<file path="config.mk">
export PLATFORM = asap7
export DESIGN_NAME = alu_share_arbiter
export DESIGN_NICKNAME = d
export VERILOG_FILES = /design/src/rtl/alu_share_arbiter.sv
export SDC_FILE = /design/constraint.sdc
export NUM_CORES = 1
export LEC_CHECK = 0
export ABC_CLOCK_PERIOD_IN_PS = 1120
export BUFFER_PORTS_ARGS = -buffer_cell BUFx2_ASAP7_75t_R
export CORE_MARGIN = 1.2
export CORE_UTILIZATION = 59
export CORNER = WC
export CTS_CLUSTER_SIZE = 14
export DETAILED_ROUTE_END_ITERATION = 12
export MAX_ROUTING_LAYER = M5
export PLACE_DENSITY = 0.83
export SLEW_MARGIN = 20
export SYNTH_ARGS = -nofsm -noshare
export SYNTH_HDL_FRONTEND = slang
export SYNTH_SLANG_ARGS = --single-unit
</file>
<file path="constraint.sdc">
# times in ps, capacitances in fF
create_clock -name clk -period 1120 [get_ports clk]
set_input_delay 336 -clock clk [delete_from_list [all_inputs] [get_ports clk]]
set_output_delay 336 -clock clk [all_outputs]
set_load 10 [all_outputs]
</file>
<file path="src/rtl/alu_share_arbiter.sv">
// Shares one structural_ALU_1 between two requesters with a req/gnt/done handshake.
// Define ALU_ARB_RR_EN for round-robin arbitration; default build is fixed priority (req0 first).

module structural_ALU_1 (
  input  logic [15:0] a,
  input  logic [15:0] b,
  input  logic        c,
  input  logic [2:0]  op,
  output logic [15:0] w,
  output logic        neg,
  output logic        zer
);
  logic [15:0] b_sel;
  logic [15:0] sum;

  // op 1 reuses the adder with inverted B: a + ~b + c, so c=1 gives a - b
  assign b_sel = (op == 3'd1) ? ~b : b;
  assign sum   = a + b_sel + {15'd0, c};

  always_comb begin
    w = '0;
    unique case (op)
      3'd0, 3'd1: w = sum;
      3'd2:       w = a & b;
      3'd3:       w = a | b;
      3'd4:       w = a ^ b;
      3'd5:       w = ~a;
      3'd6:       w = {a[14:0], c};
      3'd7:       w = {c, a[15:1]};
      default:    w = '0;
    endcase
  end

  assign neg = w[15];
  assign zer = (w == '0);
endmodule

module alu_share_arbiter #(
  parameter int WIDTH = 16,
  parameter int CNT_W = 8
) (
  input  logic             clk,
  input  logic             rst,
  input  logic             req0,
  input  logic             req1,
  input  logic [WIDTH-1:0] a0,
  input  logic [WIDTH-1:0] b0,
  input  logic [WIDTH-1:0] a1,
  input  logic [WIDTH-1:0] b1,
  input  logic             c0,
  input  logic             c1,
  input  logic [2:0]       op0,
  input  logic [2:0]       op1,
  output logic             gnt0,
  output logic             gnt1,
  output logic             done0,
  output logic             done1,
  output logic [WIDTH-1:0] res,
  output logic             neg,
  output logic             zer,
  output logic             busy,
  output logic [CNT_W-1:0] op_cnt
);
  typedef enum logic [1:0] {IDLE, EXEC, DONE} state_t;

  state_t           state_q, state_nxt;
  logic [WIDTH-1:0] a_q, b_q;
  logic             c_q;
  logic [2:0]       op_q;
  logic             owner_q;
  logic             win1;
  logic             take;
  logic [WIDTH-1:0] alu_w;
  logic             alu_neg, alu_zer;

`ifdef ALU_ARB_RR_EN
  logic last_q;
  // on a tie the requester that did not win last time is served
  assign win1 = req1 & (~req0 | ~last_q);
`else
  assign win1 = req1 & ~req0;
`endif

  assign take = (state_q == IDLE) & (req0 | req1);
  assign busy = (state_q != IDLE);

  structural_ALU_1 u_alu (
    .a   (a_q),
    .b   (b_q),
    .c   (c_q),
    .op  (op_q),
    .w   (alu_w),
    .neg (alu_neg),
    .zer (alu_zer)
  );

  // handshake pulses are masked while rst is high so an aborted transaction shows nothing
  always_comb begin
    state_nxt = state_q;
    gnt0      = 1'b0;
    gnt1      = 1'b0;
    done0     = 1'b0;
    done1     = 1'b0;
    unique case (state_q)
      IDLE: begin
        if (req0 | req1) begin
          state_nxt = EXEC;
          gnt0      = ~rst & ~win1;
          gnt1      = ~rst & win1;
        end
      end
      EXEC: state_nxt = DONE;
      DONE: begin
        state_nxt = IDLE;
        done0     = ~rst & ~owner_q;
        done1     = ~rst & owner_q;
      end
      default: state_nxt = IDLE;
    endcase
  end

  always_ff @(posedge clk) begin
    if (rst) begin
      state_q <= IDLE;
      a_q     <= '0;
      b_q     <= '0;
      c_q     <= 1'b0;
      op_q    <= '0;
      owner_q <= 1'b0;
      res     <= '0;
      neg     <= 1'b0;
      zer     <= 1'b0;
      op_cnt  <= '0;
`ifdef ALU_ARB_RR_EN
      last_q  <= 1'b1;
`endif
    end else begin
      state_q <= state_nxt;
      if (take) begin
        a_q     <= win1 ? a1 : a0;
        b_q     <= win1 ? b1 : b0;
        c_q     <= win1 ? c1 : c0;
        op_q    <= win1 ? op1 : op0;
        owner_q <= win1;
`ifdef ALU_ARB_RR_EN
        last_q  <= win1;
`endif
      end
      if (state_q == EXEC) begin
        res <= alu_w;
        neg <= alu_neg;
        zer <= alu_zer;
      end
      if (state_q == DONE) op_cnt <= op_cnt + CNT_W'(1);
    end
  end
endmodule

</file>
* Word-level counts from Yosys, hierarchy flattened *
Cells that the tools add are included.

storage, ports and cells
  register bits after elaboration = 65
  input bits = 76
  logic and storage cells = 58
  output and inout port bits = 31

cells by class
  add/subtract/negate cells = 3
  reduce and logical (&&, ||, !) cells = 5
  bitwise logic cells = 16
  equality and inequality tests = 10
  multiplexer cells = 14

operators by type and width
  kind                                                                     number
  16-bit case mux with 7 select lines                                      1
  16-bit 2-to-1 mux                                                        3
  16-bit inverter                                                          2
  16-bit by 1-bit adder with 16-bit output                                 1
  16-bit adder                                                             1
  16-bit AND                                                               1
  16-bit logical NOT                                                       1
  16-bit bitwise OR                                                        1
  16-bit XOR                                                               1
  3-bit == test, second input constant                                     4
  8-bit by 1-bit adder with 8-bit output, second input constant            1
  1-bit 2-to-1 mux                                                         7
  1-bit AND                                                                6
  3-bit by 2-bit == test with 1-bit output, second input constant          2
  1-bit inverter                                                           4
  2-bit case mux with 2 select lines                                       1
  3-bit by 1-bit == test with 1-bit output, second input constant          1
  3-bit logical NOT                                                        1
  3-bit 2-to-1 mux                                                         1
  2-bit by 1-bit == test with 1-bit output, second input constant          1
  2-bit == test, second input constant                                     1
  2-bit logical NOT                                                        1
  2-bit 2-to-1 mux                                                         1
  2-bit by 1-bit inequality test with 1-bit output, second input constant  1
  other kinds (3)                                                          3

* Longest topological paths before layout *
Gate-level depths: netlist of run 1.

  word-level depth = 6
  depth in mapped cells = 17
  mapped depth without buffers = 14

* By module *
From an unflattened synthesis of run 1, not the netlist that was laid out.

unflattened totals
  cells, all modules = 915
  area total of the unflattened synthesis = 103.474 µm²

modules (own cells, without submodules)
  module             cells an instance  seq. area each (µm²)  instances  area an instance (µm²)
  alu_share_arbiter  439                18.954                1          52.561
  structural_ALU_1   476                0.000                 1          50.913

* Worst setup path after synthesis of run 1 *
Ideal clock, no wire load.

  path type = input port to output port
  start = input rst
  end = output done0
  setup slack = 160.7 ps
  path buffers = 3
  data arrival time = 623.3 ps
  required time = 784.0 ps
  cell stages on the path = 5
  cell sequence = BUFx2 INVx1 BUFx2 BUFx2 AND4x1

on the way
  longest elaborated chain between the ends = 3

ends and longest elaborated chain
  item              line  RTL
  from (decl)       43    input logic rst,
  1-bit inverter    115   done0 = ~rst & ~owner_q;
  1-bit AND         115
  1-bit 2-to-1 mux  104   unique case (state_q)
  to (decl)         56    output logic done0,

No other way between the ends.

* Worst setup path after layout of run 1 *
  start = register op_q[0]
  end = register zer

on the way
  longest elaborated chain between the ends = 6
  elaborated cells on any way between the ends = 14
  those cells by class = add/sub (2); eq/ne (7); mux (2); reduce/logical (3)

ends and longest elaborated chain
  item                                      line    RTL
  from (decl)                               69      logic [2:0] op_q;
  from (signal assigned)                    143     op_q <= win1 ? op1 : op0;
  3-bit by 1-bit == test with 1-bit output  17, 22
  16-bit 2-to-1 mux                         17      assign b_sel = (op == 3'd1) ? ~b : b;
  16-bit adder                              18      assign sum = a + b_sel + {15'd0, c};
  16-bit by 1-bit adder with 16-bit output  18
  16-bit case mux with 7 select lines (*)   22      unique case (op)
  16-bit logical NOT (*)                    35      assign zer = (w == '0);
  to (signal assigned)                      152     zer <= alu_zer;
  to (decl)                                 60      output logic zer,

Every way passes the cells marked *; elsewhere a longest branch is shown, timed or not.
A chain may end at the register's enable or synchronous reset.

==> results of run 1 <==
[cells in the mapped netlist, types with 7 or more instances]
library cell  count  share of area
BUFx2           124          0.096
AO21x1           87          0.081
NAND2x1          87          0.081
OA211x2          79          0.098
DFFHQNx1         64           0.20
INVx1            63          0.029
AND3x1           57          0.053
OR3x1            44          0.041
AND2x2           41          0.038
OA21x2           28          0.030
XNOR2x2          22          0.038
NOR2x1           18          0.017
OR2x2            17          0.016
AND4x1           11          0.012
OR4x1            11          0.012
AOI211x1          9          0.017
AOI21x1           8         0.0099
NOR3x1            7          0.012
OA222x2           7          0.013
OAI21x1           7         0.0087
[area by class of cell]
cell class / count / area [µm²] / share of cell area
clock inverters: 3 / 0.262 / 0.00269
well taps: 92 / 2.68 / 0.0275
repair buffers: 118 / 8.89 / 0.0913
multi-input cells: 593 / 62.5 / 0.642
flip-flops and latches: 64 / 18.7 / 0.192
inverters: 63 / 2.78 / 0.0286
clock buffers: 13 / 1.62 / 0.0166
[worst max-delay path, cell delays in order, from the launching register on]
cell      delay [ps]
DFFHQNx2          97
INVx1             77
NAND2x1           50
XNOR2x2           56
FAx1              49
FAx1              84
XNOR2x2           73
XNOR2x2           43
OA33x2            35
OA211x2           44
AND4x1            49
AND5x1            63
AND4x1            51
AND5x1            62
AO32x1            36
[stage by stage]
stage          setup slack (ps)  hold slack [ps]  instances  total power [µW]
2_1_floorplan               161             82.6        851               176
3_3_place_gp                248             86.3        928               182
3_5_place_dp                236             88.2        928               182
4_1_cts                     231             88.4        944               223
5_1_grt                     208             92.6        946               231
6_report                    230             87.9        946               224
[path summary, 6_finish.rpt]
kind              cells after the start                   end                 start
setup / recovery                     14      zer$_SDFFE_PP0P_  op_q[0]$_SDFFE_PP0P_
hold / removal                        1  res[14]$_SDFFE_PP0P_  res[14]$_SDFFE_PP0P_
setup reg to reg                     14      zer$_SDFFE_PP0P_  op_q[0]$_SDFFE_PP0P_
hold reg to reg                       1  res[14]$_SDFFE_PP0P_  res[14]$_SDFFE_PP0P_
[cells by family (layout without fill, tap and decap cells)]
kind of cell,count (synthesis),after routing,share of synthesized area
AOI/OAI and AO/OA,263,263,0.323
adders and majority gates,6,6,0.00995
buffers and inverters,194,197,0.135
xor gates and xnor gates,23,23,0.0393
and+or+nand+nor,301,301,0.294
DFF,64,64,0.199
[registers in the layout, summed over array words and instances, names as in the netlist]
name     flops
b_q         16
state_q      2
res         16
zer          1
op_q         3
owner_q      1
c_q          1
a_q         16
op_cnt       8
[metal layers]
| layer | share of wire | up-vias |
|---|---|---|
| M1 | - | 2954 |
| M2 | 0.39 | 3899 |
| M3 | 0.47 | 491 |
| M4 | 0.10 | 62 |
| M5 | 0.040 | 0 |
| M6 | 0 | 0 |
| M7 | 0 | - |
[placed cells by master (no fill, tap or decap), types with 7 or more instances in the layout]
| master | synthesis | final |
|---|---|---|
| BUFx4 | 0 | 9 |
| NOR3x1 | 7 | 7 |
| OR2x2 | 17 | 17 |
| AND2x2 | 41 | 41 |
| DFFHQNx1 | 64 | 63 |
| OAI21x1 | 7 | 7 |
| NOR2x1 | 18 | 18 |
| NAND2x1 | 87 | 87 |
| OA211x2 | 79 | 79 |
| AND4x1 | 11 | 11 |
| XNOR2x2 | 22 | 22 |
| OA222x2 | 7 | 7 |
| INVx1 | 63 | 61 |
| OA21x2 | 28 | 28 |
| AOI211x1 | 9 | 9 |
| AND3x1 | 57 | 57 |
| OR3x1 | 44 | 44 |
| BUFx2 | 124 | 116 |
| OR4x1 | 11 | 11 |
| AOI21x1 | 8 | 8 |
| AO21x1 | 87 | 86 |
[report_power, final]
part / internal (µW) / switching, µW
clock: 22.0 / 20.3
sequential: 60.7 / 10.1
combinational: 53.5 / 56.3
==> results.py, run 1 <==
metrics = {
    "place": {
        "dpl_cell_area_um2": 95.2,
        "place_congestion": 0.709,
        "io_buffers": 106,
        "hpwl_um": 1520,
    },
    "global_routing": {
        "grt_use_m2": 0.253,
        "grt_pass1_vias": 6466,
        "grt_max_degree": 58,
        "m4_usage": 0.0288,
        "grt-ovfl-total": 0,
        "grt_pass1_wl_um": 3160,
        "gr-usage-all-layers": 0.138,
        "m3_usage": 0.200,
        "top_usage_layer": "M2",
    },
    "cts": {
        "h-tree-depth": 3,
        "path_clk_slew_ps": 35,
        "cts_tree": "done",
        "post-cts-setup-buffers": 0,
        "clk-insertion-delay-late_ps": 94,
        "cts-resized-gates": 0,
        "clockBufferDepth": 2,
        "cts_buffers": 9,
        "cts_root_buf": "BUFx4",
        "clock_sinks": 64,
        "ctsHoldBuffers": 0,
    },
    "timing": {
        "max_clock_freq_mhz": 1120,
        "finalCritPeriodShare": 0.795,
        "hold_viol": 0,
        "slew_viol_final": 0,
        "maxSlewHeadroom": 0.324,
        "min_period_ps": 890,
        "final.setup_skew_ps": 7.16,
        "tns_ps": 0,
        "rsz0062_at_grt": "false",
        "setup_viol": 0,
        "tightest_slew_ps": 216,
    },
    "logic_synthesis": {
        "syn_area_per_cell_um2": 0.110,
        "synthArstFlopShare": 0,
        "yosysSeqAreaShare": 0.199,
        "syn_inst": 851,
        "synth_flop_cell": "DFFHQNx1",
        "synth_nets": 929,
        "ys_warn_count": 1,
        "synth.ff_latch_count": 64,
        "netlist_area_um2": 93.8,
        "synth.distinct_cells": 42,
    },
    "floorplanning": {
        "initial_core_util": 0.603,
        "core_um2": 156,
        "die_h_um": 15.0,
        "die_area_um2": 225,
        "placementRows": 46,
        "ioPinCount": 107,
        "die_x_um": 15.0,
    },
    "detailed_routing": {
        "wirelength_m2_um": 789,
        "drc": 0,
        "drt-initial-drc-count": 268,
        "ant_nets": 0,
        "routed_wl_um": 2020,
        "wl_m3_um": 940,
        "vias": 7406,
        "post_drt_wl_per_cell_um": 2.13,
        "dr.pass1.iters": 4,
        "wl_m4_um": 206,
        "vias_per_cell": 7.83,
    },
    "cells_and_area": {
        "final_core_util": 0.626,
        "synthToLayoutAreaGrowth_pct": 3.87,
        "drive_gt1_frac": 0.417,
        "antenna_cells": 0,
        "nets": 927,
        "final_area_um2": 97.4,
        "fill_cells": 864,
    },
    "setup_path": {
        "path_max_fanout": 14,
        "end_kind": "flop",
        "start_kind": "flop",
        "crit_arrival_ps": 965,
        "r2r_slack_ps": 230,
        "cp_data_required_time_ps": 1194,
        "critical_path_class": "reg2reg",
    },
    "worst_hold_path": {
        "hold_path.class": "reg2reg",
    },
    "pwr": {
        "p_leak_uw": 1.13,
        "power_density_nw_per_um2": 2300,
        "vdd_drop_max_mv": 0.775,
    },
    "run": {
        "drv_cap": 0,
    },
    "outcome": {
        "outcome": "finished clean",
    },
}
Note: power is estimated with default switching activity, not from simulation.
==> run 2, diff against run 1 <==
Settings changed: ABC_AREA set to 1, ABC_CLOCK_PERIOD_IN_PS 1120 to 720, CORE_UTILIZATION 59 to 53, PLACE_DENSITY 0.83 to 0.79.
Clock period 1120 ps to 720 ps, I/O delays scaled along.
==> run 2 against run 1 <==
- hold slack better by 7.3 ps
- cell area is 1.9% higher
- clock-buffer cell count is 2 lower
- worst setup slack worse by 200 ps
- die area is 8.4% higher
- global-route usage is 1.3 points lower
- clock skew is 0.62 ps lower
- register-to-register slack worse by 200 ps
- synthesized cell count is 0.35% lower
- area after synthesis is 1.2% lower
- largest cell class unchanged
==> results.py, run 2 <==
metrics = {
    "timing": {
        "max_clock_freq_mhz": 1450,
        "rsz0062_at_grt": "false",
        "setup_viol": 0,
        "maxSlewHeadroom": 0.397,
        "min_period_ps": 687,
        "finalCritPeriodShare": 0.955,
        "hold_viol": 0,
        "slew_viol_final": 0,
        "tightest_slew_ps": 193,
        "final.setup_skew_ps": 6.54,
        "tns_ps": 0,
    },
    "floorplanning": {
        "initial_core_util": 0.543,
        "ioPinCount": 107,
        "die_x_um": 15.6,
        "die_area_um2": 244,
        "core_um2": 171,
        "placementRows": 48,
        "die_h_um": 15.6,
    },
    "worst_hold_path": {
        "hold_path.class": "reg2reg",
        "holdPathStages": 1,
        "min-delay-start": "op_cnt[3]$_SDFFE_PP0P_",
    },
    "logic_synthesis": {
        "yosysTopAreaCellShare": 0.201,
        "synthArstFlopShare": 0,
        "yosysMostFrequentCell": "INVx1",
        "synth_nets": 926,
        "yosysSeqAreaShare": 0.201,
        "netlist_area_um2": 92.7,
        "synth.distinct_cells": 35,
        "syn_inst": 848,
        "synth_top_area_cell": "DFFHQNx1",
        "synth_flop_cell": "DFFHQNx1",
        "synth.ff_latch_count": 64,
        "synth_commonest_cells": "INVx1 (105), BUFx2 (83), NAND2x1 (80)",
        "syn_area_per_cell_um2": 0.109,
        "ys_warn_count": 1,
        "synth.area.top_cells": "DFFHQNx1 (20%), AOI21x1 (7.9%), NAND2x1 (7.6%)",
    },
    "global_routing": {
        "gr-usage-all-layers": 0.125,
        "grt_max_degree": 62,
        "grt_pass1_vias": 6432,
        "grt_pass1_wl_um": 3070,
        "grt-ovfl-total": 0,
    },
    "setup_path": {
        "critical_path_class": "reg2reg",
        "path_max_fanout": 3,
        "ff2ff_path_depth": 17,
        "cp_data_required_time_ps": 791,
        "crit_arrival_ps": 758,
        "crit_start": "op_q[1]$_SDFFE_PP0P_",
        "start_kind": "flop",
        "end_kind": "flop",
        "reg2reg_from": "op_q[1]$_SDFFE_PP0P_",
    },
    "pwr": {
        "power_density_nw_per_um2": 3540,
        "p_leak_uw": 1.17,
        "vdd_drop_max_mv": 1.47,
    },
    "detailed_routing": {
        "drt-initial-drc-count": 188,
        "dr.pass1.iters": 4,
        "routed_wl_um": 1930,
        "vias_per_cell": 7.10,
        "wirelength_m2_um": 783,
        "vias": 7031,
        "ant_nets": 0,
        "wl_m4_um": 195,
        "wl_m3_um": 895,
        "post_drt_wl_per_cell_um": 1.95,
        "drc": 0,
    },
    "cells_and_area": {
        "top_regs": "a_q x16, b_q x16, res x16",
        "drive_gt1_frac": 0.332,
        "layout.cells.most_common_list": "BUFx2 (124), INVx1 (103), NAND2x1 (79), AO21x1 (65)",
        "synthToLayoutAreaGrowth_pct": 7.08,
        "final_common_cell": "BUFx2",
        "final-seq-area_um2": 18.7,
        "antenna_cells": 0,
        "nets": 967,
        "multi_input_area_um2": 60.4,
        "final_core_util": 0.581,
        "layout.cells.non_filler": 990,
        "fill_cells": 918,
    },
    "cts": {
        "cts_tree": "done",
        "path_clk_slew_ps": 37,
        "h-tree-depth": 3,
        "cts_root_buf": "BUFx4",
        "clk-insertion-delay-late_ps": 93,
        "clockBufferDepth": 2,
        "post-cts-setup-buffers": 0,
        "clock_sinks": 64,
        "cts_buffers": 9,
    },
    "place": {
        "dp.cells": 974,
        "place_congestion": 0.674,
        "io_buffers": 106,
        "hpwl_um": 1580,
    },
    "outcome": {
        "outcome": "finished clean",
    },
    "run": {
        "drv_cap": 0,
    },
}
run 2: cell type report:
class | count | area share
Sequential cell | 64 | 0.188
Clock buffer | 11 | 0.0181
Multi-Input combinational cell | 569 | 0.608
Inverter | 116 | 0.0533
Timing Repair Buffer | 129 | 0.0965
Tap cell | 96 | 0.0282
Clock inverter | 5 | 0.00720
run 2: logic make-up (layout without fill, tap and decap cells):
family	Yosys count	in the layout	synth area share
xor gates and xnor gates	9	9	0.0157
AOI/OAI and AO/OA	278	278	0.329
buffers and inverters	215	261	0.148
DFF	64	64	0.201
and+or+nand+nor	279	279	0.301
adders and majority gates	3	3	0.00582
run 2: path summary, 6_finish.rpt:
check / slack, ps / endpoint
setup / recovery: 33 / zer$_SDFFE_PP0P_
hold / removal: 95 / op_cnt[3]$_SDFFE_PP0P_
setup reg to reg: 33 / zer$_SDFFE_PP0P_
hold reg to reg: 95 / op_cnt[3]$_SDFFE_PP0P_
run 2: critical path: stages (launching register included):
cell and delay (ps):
DFFHQNx1 103, NAND2x2 42, NOR2x2 23, XOR2x2 48, FAx1 53, BUFx2 56
AND2x2 36, AOI21x1 17, AOI21x1 46, NAND2x2 29, NAND2x2 29, NAND2x1 25
AO21x1 40, AOI21x1 33, NAND3x1 23, NOR2x1 22, NAND3x1 17, AOI21x1 18
run 2: report_power, final:
group / total [µW] / switching, µW / internal (µW)
Clock: 77.6 / 34.7 / 42.9
Sequential: 106 / 12.1 / 94.1
Combinational: 168 / 103 / 63.8
run 2: repair_timing:
action                     CTS  global route
hold buffers                 0             0
gates resized for setup      0             2
setup endpoints to repair    0             1
run 2: through the flow:
step | setup slack [ps] | hold WS, ps | instance area, µm² | total power, µW
3_3_place_gp | 36.1 | 94.6 | 96.7 | 275
4_1_cts | 23.0 | 95.5 | 99.2 | 351
2_1_floorplan | 1.40 | 92.7 | 92.7 | 264
5_1_grt | 4.83 | 98.2 | 99.2 | 363
3_5_place_dp | 29.1 | 94.8 | 96.7 | 276
6_report | 32.5 | 95.2 | 99.2 | 352
run 2: routing by layer:
layer / global-route usage / up-vias / part of all wire
M1: - / 2874 / -
M2: 0.239 / 3697 / 0.41
M3: 0.177 / 407 / 0.46
M4: 0.0265 / 53 / 0.10
M5: 0.0245 / 0 / 0.028
M6: - / 0 / 0
M7: - / - / 0
==> run 3, diff against run 2 <==
Settings changed: CORE_UTILIZATION 53 to 54, PLACE_DENSITY 0.79 to 0.8, SYNTH_HIERARCHICAL set to 1, SYNTH_MINIMUM_KEEP_SIZE set to 0.
==> run 3 against run 2 <==
- wire length down 7.7%
- non-clock buffer count up 8
- maximum frequency down 1.0%
- critical path type unchanged
- critical endpoint unchanged
- highest routed layer unchanged
==> results.py, run 3 <==
metrics = {
    "outcome": {
        "outcome": "finished clean",
    },
    "pwr": {
        "power_density_nw_per_um2": 3140,
        "p_sw_frac": 0.451,
        "combPwrFrac": 0.545,
        "power_switching_uw": 150,
        "vdd_drop_max_mv": 1.12,
        "power.internal_uw": 181,
        "clkPwrFrac": 0.155,
        "seqPwrFrac": 0.300,
        "p_leak_uw": 1.17,
        "power_uw": 333,
    },
    "cells_and_area": {
        "final_common_cell": "INVx1",
        "layout.cells.most_common_list": "INVx1 (193), NOR2x1 (134), BUFx2 (129), AOI21x1 (94), NAND2x1 (85)",
        "final_area_um2": 106,
        "drive_gt1_frac": 0.251,
        "layout.cells.non_filler": 1092,
        "nets": 1069,
        "antenna_cells": 0,
        "top_regs": "a_q x16, b_q x16, res x16",
        "synthToLayoutAreaGrowth_pct": 8.90,
    },
    "detailed_routing": {
        "vias": 7082,
        "drc": 0,
        "wl_m3_um": 799,
        "drt-initial-drc-count": 202,
        "vias_per_cell": 6.49,
        "dr.pass1.iters": 3,
        "wl_m4_um": 175,
        "routed_wl_um": 1780,
        "post_drt_wl_per_cell_um": 1.63,
        "ant_nets": 0,
        "wirelength_m2_um": 755,
    },
    "timing": {
        "rsz0062_at_grt": "false",
        "setup_viol": 0,
        "final.setup_skew_ps": 5.97,
        "setup_ws_ps": 25.3,
        "slew_viol_final": 0,
        "min_period_ps": 695,
        "maxSlewHeadroom": 0.472,
        "finalCritPeriodShare": 0.965,
        "tightest_slew_ps": 169,
        "hold_viol": 0,
        "max_clock_freq_mhz": 1440,
    },
    "setup_path": {
        "worst-path-stages": 18,
        "r2r-end": "zer$_SDFFE_PP0P_",
        "critical_path_class": "reg2reg",
        "path_max_fanout": 6,
        "start_kind": "flop",
        "critPathTopFamily": "simple AND/OR/NAND/NOR gates",
        "slowest_delay_ps": 83,
        "crit_arrival_ps": 780,
        "cp_data_required_time_ps": 806,
        "crit_path_frequent_cell": "AOI21x1",
        "path_cells": "INVx2 -> NOR2x2 -> NAND2x2 -> XOR2x2 -> FAx1 -> FAx1 -> INVx1 -> NAND3x1 -> AOI21x1 -> AOI21x1 -> INVx2 -> NAND2x1 -> AOI21x1 -> NAND2x1 -> NOR2x1 -> NAND3x1 -> NOR3x1 -> OA211x2",
        "r2r_slack_ps": 25,
        "reg2reg_from": "op_q[1]$_SDFFE_PP0P_",
        "end_kind": "flop",
        "cp_num_buf_inv": 3,
        "slowest_stage": "DFFHQNx1",
        "ff2ff_path_depth": 18,
    },
    "cts": {
        "clock_sinks": 65,
        "cts_root_buf": "BUFx4",
        "h-tree-depth": 3,
        "path_clk_slew_ps": 33,
        "clk-insertion-delay-late_ps": 92,
        "ctsHoldBuffers": 0,
        "cts_tree": "done",
        "cts_buffers": 9,
        "clockBufferDepth": 2,
    },
    "logic_synthesis": {
        "synth.ff_latch_count": 65,
        "synth_flop_cell": "DFFHQNx1",
        "ys_warn_count": 33,
        "synth_top_area_cell": "DFFHQNx1",
        "synth_nets": 989,
        "netlist_area_um2": 97.4,
        "syn_inst": 911,
        "yosysTopAreaCellShare": 0.195,
        "yosysMostFrequentCell": "INVx1",
        "yosysSeqAreaShare": 0.195,
        "synth.distinct_cells": 37,
        "synth_commonest_cells": "INVx1 (197), NOR2x1 (134), AOI21x1 (94)",
        "syn_area_per_cell_um2": 0.107,
        "synthArstFlopShare": 0,
        "synth.area.top_cells": "DFFHQNx1 (19%), NOR2x1 (12%), AOI21x1 (11%)",
    },
    "floorplanning": {
        "initial_core_util": 0.552,
        "core_um2": 176,
        "die_x_um": 15.8,
        "ioPinCount": 107,
        "placementRows": 49,
        "die_h_um": 15.8,
        "die_area_um2": 250,
    },
    "place": {
        "place_congestion": 0.669,
        "io_buffers": 106,
        "dpl_cell_area_um2": 104,
        "dp.cells": 1076,
        "hpwl_um": 1470,
        "place_ws_ps": 30.2,
    },
    "global_routing": {
        "gr-usage-all-layers": 0.116,
        "grt-ovfl-total": 0,
        "grt_max_degree": 36,
        "grt_pass1_vias": 6357,
        "grt_pass1_wl_um": 2920,
    },
    "worst_hold_path": {
        "holdPathStages": 1,
        "hold_path.class": "reg2reg",
        "holdPathEnd": "op_cnt[1]$_SDFFE_PP0P_",
        "min-delay-start": "op_cnt[1]$_SDFFE_PP0P_",
    },
    "run": {
        "drv_cap": 0,
    },
}
==> run 3: cell count changes in the layout (fill, tap and decap cells not counted), sizes merged, moves of 13 or more <==
cell    change
INV        +86
NOR2       +77
AO21       -58
AND3       -41
AOI211     +39
AOI21      +31
OA21       -23
OA211      -21
NAND3      +14
NOR3       -13
==> run 3: worst max-delay path by stage <==
stage | from | endpoint
floorplan | op_q[2]$_SDFFE_PP0P_ | zer$_SDFFE_PP0P_
global placement | op_q[1]$_SDFFE_PP0P_ | zer$_SDFFE_PP0P_
detailed placement | op_q[1]$_SDFFE_PP0P_ | zer$_SDFFE_PP0P_
CTS | op_q[1]$_SDFFE_PP0P_ | zer$_SDFFE_PP0P_
global route | op_q[1]$_SDFFE_PP0P_ | zer$_SDFFE_PP0P_
finish | op_q[1]$_SDFFE_PP0P_ | zer$_SDFFE_PP0P_
==> run 3: per-stage QoR <==
stage	hold slack [ps]	utilization	TNS, ps
final	100	0.601	0
after global routing	105	0.601	0
after CTS	102	0.598	0
after detailed placement	101	0.591	0
after global placement	97.6	0.591	0
after floorplan	92.2	-	-82.4
==> run 3: worst register-to-register path: cells and delay by family, from the launching register on <==
family	cells	stage delay (ps)
AO/OA/AOI/OAI	4	158
buffers and inverters	3	91
adder cells (fa/ha/maj)	2	87
flip-flops	1	83
AND/OR/NAND/NOR	8	211
XOR/XNOR	1	59
==> run 3: cell families (layout without fill, tap and decap cells) <==
family | count (synthesis) | in the layout | share of synthesized area
AOI/OAI and AO/OA | 244 | 244 | 0.317
xor gates and xnor gates | 13 | 13 | 0.0214
adders and majority gates | 3 | 3 | 0.00554
buffers and inverters | 271 | 354 | 0.155
DFF | 65 | 65 | 0.195
and+or+nand+nor | 315 | 315 | 0.306
==> run 3: layout make-up <==
type / instances / area (µm²)
fill: 923 / 70.5
multi-input combinational: 575 / 63.3
sequential: 65 / 19.0
timing repair buffer: 137 / 10.5
inverter: 203 / 9.05
tap: 98 / 2.86
clock buffer: 11 / 1.11
clock inverter: 3 / 0.219
==> run 3: timing repair <==
item / 4_1_cts / 5_1_grt
endpoints found under the setup margin: 0 / 1
setup buffers: 0 / 0
gates resized for setup: 0 / 1
==> run 3: layer usage <==
metal,global-route usage,part of all wire
M2,0.223,0.42
M3,0.161,0.45
M4,0.0265,0.098
M5,0.0261,0.028
M6,-,0
M7,-,0
==> run 3: power groups by stage <==
| stage | Combinational, µW | Sequential [µW] | Clock, µW |
|---|---|---|---|
| floorplan | 163 | 103 | 0 |
| global route | 191 | 100 | 55.1 |
| global placement | 179 | 103 | 0 |
| finish | 181 | 99.8 | 51.6 |
| detailed placement | 181 | 103 | 0 |
| CTS | 181 | 99.9 | 52.4 |
